==> src/rtl/lpb_pkg.sv <==
// Shared types and helpers for the burst-gated loopback buffer.
package lpb_pkg;

    typedef enum logic [0:0] {
        IDLE   = 1'b0,
        ACTIVE = 1'b1
    } lpb_state_e;

    // Field ports are fixed at the top level; NUM_FIELDS selects how many are live.
    localparam int unsigned MAX_FIELDS = 8;

    function automatic int unsigned cnt_w(input int unsigned n);
        return $clog2(n + 1);
    endfunction

endpackage

==> src/rtl/lpb_fifo.sv <==
// First-word fall-through FIFO; head entry is visible as soon as it is written.
module lpb_fifo #(
    parameter int unsigned WIDTH = 8,
    parameter int unsigned DEPTH = 4
) (
    input  logic             clock,
    input  logic             reset,
    input  logic             push,
    input  logic [WIDTH-1:0] push_data,
    output logic             full,
    input  logic             pop,
    output logic [WIDTH-1:0] pop_data,
    output logic             empty
);

    localparam int unsigned AW = $clog2(DEPTH);

    logic [AW:0]      wr_ptr;
    logic [AW:0]      rd_ptr;
    logic [WIDTH-1:0] mem [DEPTH];
    logic             do_push;
    logic             do_pop;

    // Extra wrap bit distinguishes full from empty when the indices match.
    assign empty   = (wr_ptr == rd_ptr);
    assign full    = (wr_ptr[AW] != rd_ptr[AW]) && (wr_ptr[AW-1:0] == rd_ptr[AW-1:0]);
    assign do_push = push && !full;
    assign do_pop  = pop && !empty;

    always_ff @(posedge clock or posedge reset) begin
        if (reset) begin
            wr_ptr <= '0;
            rd_ptr <= '0;
        end else begin
            if (do_push) wr_ptr <= wr_ptr + (AW+1)'(1);
            if (do_pop)  rd_ptr <= rd_ptr + (AW+1)'(1);
        end
    end

    always_ff @(posedge clock) begin
        if (do_push) mem[wr_ptr[AW-1:0]] <= push_data;
    end

    // Data reads as zero whenever nothing is buffered, including during reset.
    assign pop_data = empty ? '0 : mem[rd_ptr[AW-1:0]];

endmodule

==> src/rtl/lpb_burst_buffer.sv <==
// Burst-gated loopback buffer: ctrl tokens admit fixed-length bursts through a
// FWFT FIFO, and each fully drained burst returns one completion token.
module lpb_burst_buffer
    import lpb_pkg::*;
#(
    parameter int unsigned NUM_FIELDS      = 8,
    parameter int unsigned FIELD_W         = 64,
    parameter int unsigned DEPTH           = 4,
    parameter int unsigned BURST_LEN       = 16,
    parameter int unsigned MAX_CREDITS     = 4,
    parameter int unsigned MAX_OUTSTANDING = 2
) (
    input  logic               clock,
    input  logic               reset,
    input  logic               in0_valid,
    input  logic [FIELD_W-1:0] in0_data_field0,
    input  logic [FIELD_W-1:0] in0_data_field1,
    input  logic [FIELD_W-1:0] in0_data_field2,
    input  logic [FIELD_W-1:0] in0_data_field3,
    input  logic [FIELD_W-1:0] in0_data_field4,
    input  logic [FIELD_W-1:0] in0_data_field5,
    input  logic [FIELD_W-1:0] in0_data_field6,
    input  logic [FIELD_W-1:0] in0_data_field7,
    output logic               in0_ready,
    input  logic               inCtrl_valid,
    output logic               inCtrl_ready,
    output logic               out0_valid,
    output logic [FIELD_W-1:0] out0_data_field0,
    output logic [FIELD_W-1:0] out0_data_field1,
    output logic [FIELD_W-1:0] out0_data_field2,
    output logic [FIELD_W-1:0] out0_data_field3,
    output logic [FIELD_W-1:0] out0_data_field4,
    output logic [FIELD_W-1:0] out0_data_field5,
    output logic [FIELD_W-1:0] out0_data_field6,
    output logic [FIELD_W-1:0] out0_data_field7,
    input  logic               out0_ready,
    output logic               outCtrl_valid,
    input  logic               outCtrl_ready
);

    localparam int unsigned DATA_W = NUM_FIELDS * FIELD_W;
    localparam int unsigned CRED_W = cnt_w(MAX_CREDITS);
    localparam int unsigned OUTS_W = cnt_w(MAX_OUTSTANDING);
    localparam int unsigned BEAT_W = cnt_w(BURST_LEN);

    lpb_state_e        state;
    lpb_state_e        state_nxt;
    logic [CRED_W-1:0] credits;
    logic [CRED_W-1:0] credits_nxt;
    logic [OUTS_W-1:0] outstanding;
    logic [OUTS_W-1:0] outstanding_nxt;
    logic [OUTS_W-1:0] done_cnt;
    logic [OUTS_W-1:0] done_cnt_nxt;
    logic [BEAT_W-1:0] in_cnt;
    logic [BEAT_W-1:0] in_cnt_nxt;
    logic [BEAT_W-1:0] out_cnt;
    logic [BEAT_W-1:0] out_cnt_nxt;
    logic              inctrl_rdy_q;
    logic              admit;
    logic              burst_done;
    logic              in_xfer;
    logic              out_xfer;
    logic              ictl_xfer;
    logic              octl_xfer;
    logic              fifo_full;
    logic              fifo_empty;
    logic [DATA_W-1:0] push_data;
    logic [DATA_W-1:0] pop_data;
    logic [FIELD_W-1:0] in_fields  [MAX_FIELDS];
    logic [FIELD_W-1:0] out_fields [MAX_FIELDS];

    // Field ports <-> flat FIFO word
    assign in_fields[0] = in0_data_field0;
    assign in_fields[1] = in0_data_field1;
    assign in_fields[2] = in0_data_field2;
    assign in_fields[3] = in0_data_field3;
    assign in_fields[4] = in0_data_field4;
    assign in_fields[5] = in0_data_field5;
    assign in_fields[6] = in0_data_field6;
    assign in_fields[7] = in0_data_field7;

    always_comb begin
        push_data = '0;
        for (int unsigned i = 0; i < NUM_FIELDS; i++) begin
            push_data[i*FIELD_W +: FIELD_W] = in_fields[i];
        end
    end

    always_comb begin
        for (int unsigned i = 0; i < MAX_FIELDS; i++) begin
            out_fields[i] = '0;
        end
        for (int unsigned i = 0; i < NUM_FIELDS; i++) begin
            out_fields[i] = pop_data[i*FIELD_W +: FIELD_W];
        end
    end

    assign out0_data_field0 = out_fields[0];
    assign out0_data_field1 = out_fields[1];
    assign out0_data_field2 = out_fields[2];
    assign out0_data_field3 = out_fields[3];
    assign out0_data_field4 = out_fields[4];
    assign out0_data_field5 = out_fields[5];
    assign out0_data_field6 = out_fields[6];
    assign out0_data_field7 = out_fields[7];

    // Handshake decode; every ready/valid is a function of state flops only.
    assign in0_ready     = (state == ACTIVE) && !fifo_full;
    assign out0_valid    = !fifo_empty;
    assign outCtrl_valid = (done_cnt != '0);
    assign inCtrl_ready  = inctrl_rdy_q;

    assign in_xfer   = in0_valid && in0_ready;
    assign out_xfer  = out0_valid && out0_ready;
    assign ictl_xfer = inCtrl_valid && inCtrl_ready;
    assign octl_xfer = outCtrl_valid && outCtrl_ready;

    lpb_fifo #(
        .WIDTH (DATA_W),
        .DEPTH (DEPTH)
    ) u_fifo (
        .clock     (clock),
        .reset     (reset),
        .push      (in_xfer),
        .push_data (push_data),
        .full      (fifo_full),
        .pop       (out_xfer),
        .pop_data  (pop_data),
        .empty     (fifo_empty)
    );

    // Ingress FSM: admit a burst, then accept exactly BURST_LEN beats.
    always_comb begin
        state_nxt = state;
        admit     = 1'b0;
        case (state)
            IDLE: begin
                if ((credits != '0) && (outstanding < OUTS_W'(MAX_OUTSTANDING))) begin
                    admit     = 1'b1;
                    state_nxt = ACTIVE;
                end
            end
            ACTIVE: begin
                if (in_xfer && (in_cnt == BEAT_W'(BURST_LEN - 1))) begin
                    state_nxt = IDLE;
                end
            end
            default: state_nxt = IDLE;
        endcase
    end

    // Credit, outstanding and beat accounting
    always_comb begin
        credits_nxt     = credits;
        outstanding_nxt = outstanding;
        done_cnt_nxt    = done_cnt;
        in_cnt_nxt      = in_cnt;
        out_cnt_nxt     = out_cnt;
        burst_done      = 1'b0;

        if (ictl_xfer && !admit)      credits_nxt = credits + CRED_W'(1);
        else if (!ictl_xfer && admit) credits_nxt = credits - CRED_W'(1);

        if (admit && !octl_xfer)      outstanding_nxt = outstanding + OUTS_W'(1);
        else if (!admit && octl_xfer) outstanding_nxt = outstanding - OUTS_W'(1);

        if (admit)        in_cnt_nxt = '0;
        else if (in_xfer) in_cnt_nxt = in_cnt + BEAT_W'(1);

        if (out_xfer) begin
            if (out_cnt == BEAT_W'(BURST_LEN - 1)) begin
                out_cnt_nxt = '0;
                burst_done  = 1'b1;
            end else begin
                out_cnt_nxt = out_cnt + BEAT_W'(1);
            end
        end

        if (burst_done && !octl_xfer)      done_cnt_nxt = done_cnt + OUTS_W'(1);
        else if (!burst_done && octl_xfer) done_cnt_nxt = done_cnt - OUTS_W'(1);
    end

    always_ff @(posedge clock or posedge reset) begin
        if (reset) begin
            state        <= IDLE;
            credits      <= '0;
            outstanding  <= '0;
            done_cnt     <= '0;
            in_cnt       <= '0;
            out_cnt      <= '0;
            inctrl_rdy_q <= 1'b0;
        end else begin
            state        <= state_nxt;
            credits      <= credits_nxt;
            outstanding  <= outstanding_nxt;
            done_cnt     <= done_cnt_nxt;
            in_cnt       <= in_cnt_nxt;
            out_cnt      <= out_cnt_nxt;
            inctrl_rdy_q <= (credits_nxt < CRED_W'(MAX_CREDITS));
        end
    end

endmodule

==> config.mk <==
export PLATFORM = ihp-sg13g2
export DESIGN_NAME = lpb_burst_buffer
export DESIGN_NICKNAME = d
export VERILOG_FILES = /design/src/rtl/lpb_pkg.sv /design/src/rtl/lpb_fifo.sv /design/src/rtl/lpb_burst_buffer.sv
export SDC_FILE = /design/constraint.sdc
export NUM_CORES = 2
export LEC_CHECK = 0
export BUFFER_PORTS_ARGS = -buffer_cell sg13g2_buf_1
export CORE_ASPECT_RATIO = 0.8
export CORE_MARGIN = 20
export CORE_UTILIZATION = 49
export DETAILED_ROUTE_END_ITERATION = 8
export GPL_TIMING_DRIVEN = 1
export PLACE_DENSITY = 0.74
export SYNTH_ARGS = -nofsm -noshare
export SYNTH_HDL_FRONTEND = slang
export SYNTH_SLANG_ARGS = --single-unit
export TNS_END_PERCENT = 20
==> constraint.sdc <==
create_clock -name clock -period 2.3 [get_ports clock]
set_clock_uncertainty 0.15 [all_clocks]
set_input_delay 0.345 -clock clock [delete_from_list [all_inputs] [get_ports clock]]
set_output_delay 0.345 -clock clock [all_outputs]
set_load 0.01 [all_outputs]
* After elaboration in Yosys (flattened, before gate mapping)
Memory sizes are Yosys's and may differ from the RTL's. Index checks and enable logic that the tools add are counted.
Word-level totals: register bits after elaboration 25, latch bits 0, bits in writable memories 2048, memory bits (read-only) 0, bits of input ports 518, output and inout port bits 516, logic and storage cells 73, memories 1
Cells by class: add/sub/neg operators 10, multiply operators 0, divide/modulo/power cells 0, order comparisons 2, eq/ne operators 5, shift operators 0, multiplexer cells 18, bitwise operators 1, reductions and logical operators 27
Memory list:
- u_fifo.mem | depth 4, width 512, read ports 1, clocked after memory_dff 0, wr ports 1, line lpb_fifo.sv:20 | logic [WIDTH-1:0] mem [DEPTH];
Operator list (count):
- 512-bit 2-to-1 mux | 1
- 1-bit logical AND | 16
- 5-bit 2-to-1 mux | 3
- 5-bit by 1-bit adder with 5-bit output (second input constant) | 2
- 5-bit by 4-bit == test with 1-bit output (second input constant) | 2
- 3-bit by 1-bit adder with 3-bit output (second input constant) | 3
- 2-bit 2-to-1 mux | 4
- 2-bit nonzero test | 4
- 1-bit 2-to-1 mux | 7
- 1-bit zero test | 6
- 3-bit 2-to-1 mux | 2
- 2-bit by 1-bit adder with 2-bit output (second input constant) | 2
- 2-bit by 1-bit subtractor with 2-bit output (second input constant) | 2
- 3-bit == test | 1
- 3-bit < comparator (second input constant) | 1
- 3-bit nonzero test | 1
- 3-bit by 1-bit subtractor with 3-bit output (second input constant) | 1
- 2-bit == test | 1
- 2-bit < comparator (second input constant) | 1
- 1-bit one-hot mux with 2 select lines | 1
- 1-bit inequality test | 1
- 1-bit NOT | 1

* Longest topological paths before layout
depth in word-level cells 8, gate-level depth with buffers 10, depth with buffers taken out 4

* Cells and area by module
A second synthesis with hierarchy kept.
Second synthesis, totals: cells, all modules 5681, area total of the unflattened synthesis 172819.7 µm²
Modules (own cells, without submodules):
- lpb_fifo | instances 1, cells each 5587, area an instance 171114.2 µm², sequential area each 100623.0 µm²
- lpb_burst_buffer | instances 1, cells each 94, area an instance 1705.5 µm², sequential area each 930.8 µm²

* Worst setup path after synthesis
Ideal clock, no wire load.
path type flip-flop to output port, start point register u_fifo.rd_ptr[0], end point output port out0_data_field0[0], data arrival time 1077 ps, required time 1805 ps, slack 728 ps, cell stages (with the launch flop) 6, path buffers 3, path through dfrbpq_1 -> buf_8 -> buf_2 -> buf_1 -> mux4_1 -> and2_1
Between the ends: longest elaborated chain between the ends 2, elaborated cells on any way between the ends 3, classes of those cells eq/ne: 1; mux: 1; memory: 1
Ends and longest elaborated chain:
- from (decl) | line lpb_fifo.sv:19 | logic [AW:0] rd_ptr;
- from (signal assigned) | line lpb_fifo.sv:36 | if (do_pop) rd_ptr <= rd_ptr + (AW+1)'(1);
- memory read 4 x 512 bit / 3-bit == test (equally long branches)
- 512-bit 2-to-1 mux (*) | line lpb_fifo.sv:45 | assign pop_data = empty ? '0 : mem[rd_ptr[AW-1:0]];
- to (decl) | line lpb_burst_buffer.sv:28 | output logic [FIELD_W-1:0] out0_data_field0,
Every way passes the cells marked *; elsewhere a longest branch is shown, timed or not.

* Worst setup path in the final report
start point register u_fifo.rd_ptr[2], end point memory u_fifo.mem[0][206] (netlist name)
Between the ends: longest elaborated chain between the ends 8
Ends and longest elaborated chain:
- 1-bit inequality test (*) | line lpb_fifo.sv:26 | assign full = (wr_ptr[AW] != rd_ptr[AW]) && (wr_ptr[AW-1:0] == rd_ptr[AW-1:0]);
- 1-bit logical AND (*) | line lpb_fifo.sv:26
- 1-bit zero test (*) | line lpb_fifo.sv:27, lpb_burst_buffer.sv:108
- 1-bit logical AND | line lpb_burst_buffer.sv:108 | assign in0_ready = (state == ACTIVE) && !fifo_full;
- 1-bit logical AND | line lpb_burst_buffer.sv:113 | assign in_xfer = in0_valid && in0_ready;
- 1-bit logical AND (*) | line lpb_fifo.sv:27 | assign do_push = push && !full;
- 1-bit 2-to-1 mux (*) | line lpb_fifo.sv:41 | if (do_push) mem[wr_ptr[AW-1:0]] <= push_data;
- 1-bit 2-to-1 mux (implied by the code) (*) | line lpb_fifo.sv:41
- to (decl) | line lpb_fifo.sv:20
Marked as above.

==> metrics <==
CTS tree=built; YS warnings=1; Data required, critical path=2.47 ns; Port-buffer cells=1,033; core footprint=351,800 um^2; Fin. Hold Viols=0; dpl hpwl=281,600 um; Tot Pwr=179,100 uW; row count=140; fin worst setup slack=0.1465 ns; tap cell count=0; Filler Cells Inserted=15,210; Cell Area, Synth=173,400 um^2; R2R setup slack=0.15 ns; DR WL/cell=36.76 um; P_leak=10.17 uW; crit path max-delay cell type=buf_1; htree depth=6; Remaining DRCs=0; global route total overflow=0; f_max=464.4 MHz; Metal3 WL=173,000 um; Pre-antenna DRT Iters=5; PwrDens=807.5 nW/um^2; largest net degree at the start of global routing=17; period utilisation layout=93.63%; Slew headroom=87.53%; worst-skew pair later-pin latency=0.44 ns; Syn Inst Count=5,682; total I/O pin count=1,034; multiplexer area fraction after synthesis=32.70%; violated checks=max-fanout violations; worst vdd ir=16.95 mV; status=complete, but fails checks; XOR/XNOR Fraction of Synth Area=0.1590%; clk buf depth=4; clk slew on worst S/H paths=0.02 ns; CP cell instances=xor2_1, buf_1, buf_1, buf_1, buf_1, buf_1, and3_2, nor4_2, buf_8, buf_1, buf_1, mux2_1; CTS Buf Count=341; Reg2Reg Depth=12; Bufs and invs on worst path=8; drt total wl=365,600 um; DIE AREA=403,500 um^2; largest family of logic cells by synthesized area=multiplexers; first-pass GRT wire length=529,200 um; Simple-Gate Fraction of Synth Area=2.994%; Tightest Hold Check Type=reg -> reg; Final nets=10,450; complex-gate fraction of the synthesized area=0.08256%; CP arrival=2.32 ns; Netlist cell types=30; worst setup path end=u_fifo.mem[0][206]; drt first-iter violations=2,413; max-fanout violation count=1; Yosys reg bits=2,073; critical path depth in cells=12; reg-to-reg startpoint=u_fifo.rd_ptr[2]; share of cells above drive strength 1=9.956%; CP max FO=8; initial antenna violation count=12; startpoint types=register; DRT antenna net count=0; pre-CTS setup slack=0.1868 ns; area delta synth->final=27.88%; crit end category=register; post-synth top area share=58.55%; final setup violation count=0; Slew Limit Fails=0; clock root cell=buf_16; placer congestion estimate=0.5528; vias per std cell=5.817; crit-path leading delay family=buffers and inverters; cell taking the most area after synthesis=dfrbpq_1; clk sinks=2,073; RSZ-0062 raised after global routing=yes; via count=57,850; Mean Syn Cell Area=30.52 um^2; Die Y=572.1 um; worst slew pin tran=0.3127 ns; critical path's most frequent cell=buf_1; Initial Util=49.30%; WS Path Type=reg -> reg; DR WL Metal4=5683 um; WL Metal2=186,600 um; CP startpoint=u_fifo.rd_ptr[2]; Final min period=2.154 ns; Area contributors post-synth=dfrbpq_1 (59%), mux2_1 (21%), mux4_1 (11%); number of global-route vias before repair=64,900; max-cap violations=0; Die W=705.2 um; Seq/Total Area, Yosys=58.55%; slowest stage delay, CP=0.27 ns; reg-to-reg endpoint=u_fifo.mem[0][206]; gr usage total=11.19%
-- power by group --
| group | switching, uW | internal [uW] |
|---|---|---|
| combinational | 26800 | 38000 |
| sequential | 6600 | 74100 |
| clock | 11200 | 22400 |
| total | 44600 | 135000 |
-- worst min-delay path by stage --
stage / startpoint / end / slack [ns] / cells after the start
finish: out_cnt[4] / out_cnt[4] / 0.12 / 1
global route: out_cnt[4] / out_cnt[4] / 0.13 / 1
CTS: out_cnt[4] / out_cnt[4] / 0.12 / 1
detailed placement: out_cnt[4] / out_cnt[4] / 0.12 / 1
global placement: out_cnt[4] / out_cnt[4] / 0.11 / 1
floorplan: out_cnt[4] / out_cnt[4] / 0.10 / 1
-- logic make-up (layout without fill, tap and decap cells) --
kind of cell / count (synthesis) / in the layout
DFF: 2073 / 2073
other: 1 / 2050
xor gates and xnor gates: 19 / 19
AOI/OAI and AO/OA: 15 / 15
and+or+nand+nor: 565 / 565
buffers and inverters: 446 / 2661
muxes: 2563 / 2563
-- cells in the mapped netlist (all sizes together) --
cell type  instances
nor4               3
nand3b             3
nand2b             4
mux2            2051
nor2b              3
a21oi              6
or3                4
and2             515
nand2              9
nor2               3
nor3               2
mux4             512
tiehi              1
nand3              7
xnor2             16
nand4              6
buf              438
and3               1
or2                1
o21ai              5
and4               4
a22oi              4
dfrbpq          2073
inv                8
xor2               3
-- layout by cell type (no fill, tap or decap) --
cell type,instances
xnor2_1,16
buf_1,1167
a22oi_1,4
tiehi,2048
nand3b_1,3
nor4_1,1
antennanp,2
buf_16,397
nor3_1,2
mux4_1,512
inv_1,9
or3_1,4
a21oi_1,6
nand4_1,6
and3_2,1
nor4_2,2
dfrbpq_2,5
and2_1,501
o21ai_1,5
nand2_1,9
nand2b_1,4
and4_1,4
and2_2,14
dfrbpq_1,2068
mux2_1,2051
nor2_1,3
buf_2,315
or2_1,1
nand3_1,7
buf_8,160
xor2_1,3
dlygate4sd3_1,517
buf_4,96
nor2b_1,3
-- layer usage --
metal   global-route usage [%]  part of all wire [%]
Metal4                  0.2056                   1.6
Metal5                 0.02250                 0.085
Metal3                   19.62                    47
Metal2                   25.33                    51
-- area by class of cell --
class | instances | area (um^2) | share of cell area, %
inverters | 8 | 43.55 | 0.01963
flip-flops and latches | 2073 | 101600 | 45.79
clock buffers | 354 | 16060 | 7.240
multi-input cells | 3162 | 62360 | 28.12
tie cells | 2048 | 14860 | 6.702
clock inverters | 1 | 5.443 | 0.002454
diodes | 2 | 10.89 | 0.004908
repair buffers | 2298 | 26890 | 12.12
-- metrics by stage --
stage          util [%]  std cells  hold slack, ns  setup TNS [ns]  area [um^2]
4_1_cts           62.38       9922          0.1240          -4.480       219400
2_1_floorplan         -       7729          0.1045               0       188300
3_3_place_gp      54.78       9038          0.1137               0       192700
6_report          63.04       9946          0.1242               0       221800
5_1_grt           63.04       9946          0.1287          -14.21       221800
3_5_place_dp      54.78       9039          0.1150               0       192700
-- registers in the layout, indices dropped and copies added (netlist names) --
name and cells:
u_fifo.rd_ptr 3, done_cnt 2, state 1, credits 3, out_cnt 5, u_fifo.mem 2048
inCtrl_ready 1, outstanding 2, in_cnt 5, u_fifo.wr_ptr 3
-- timing repair --
action | CTS | global route
pin swaps | 14 | 15
resized for setup | 430 | 342
hold buffers | 517 | 0
setup endpoints to repair | 509 | 565
hold endpoints to repair | 2066 | 0
setup buffers | 12 | 24
(Power assumes the default switching activity.)
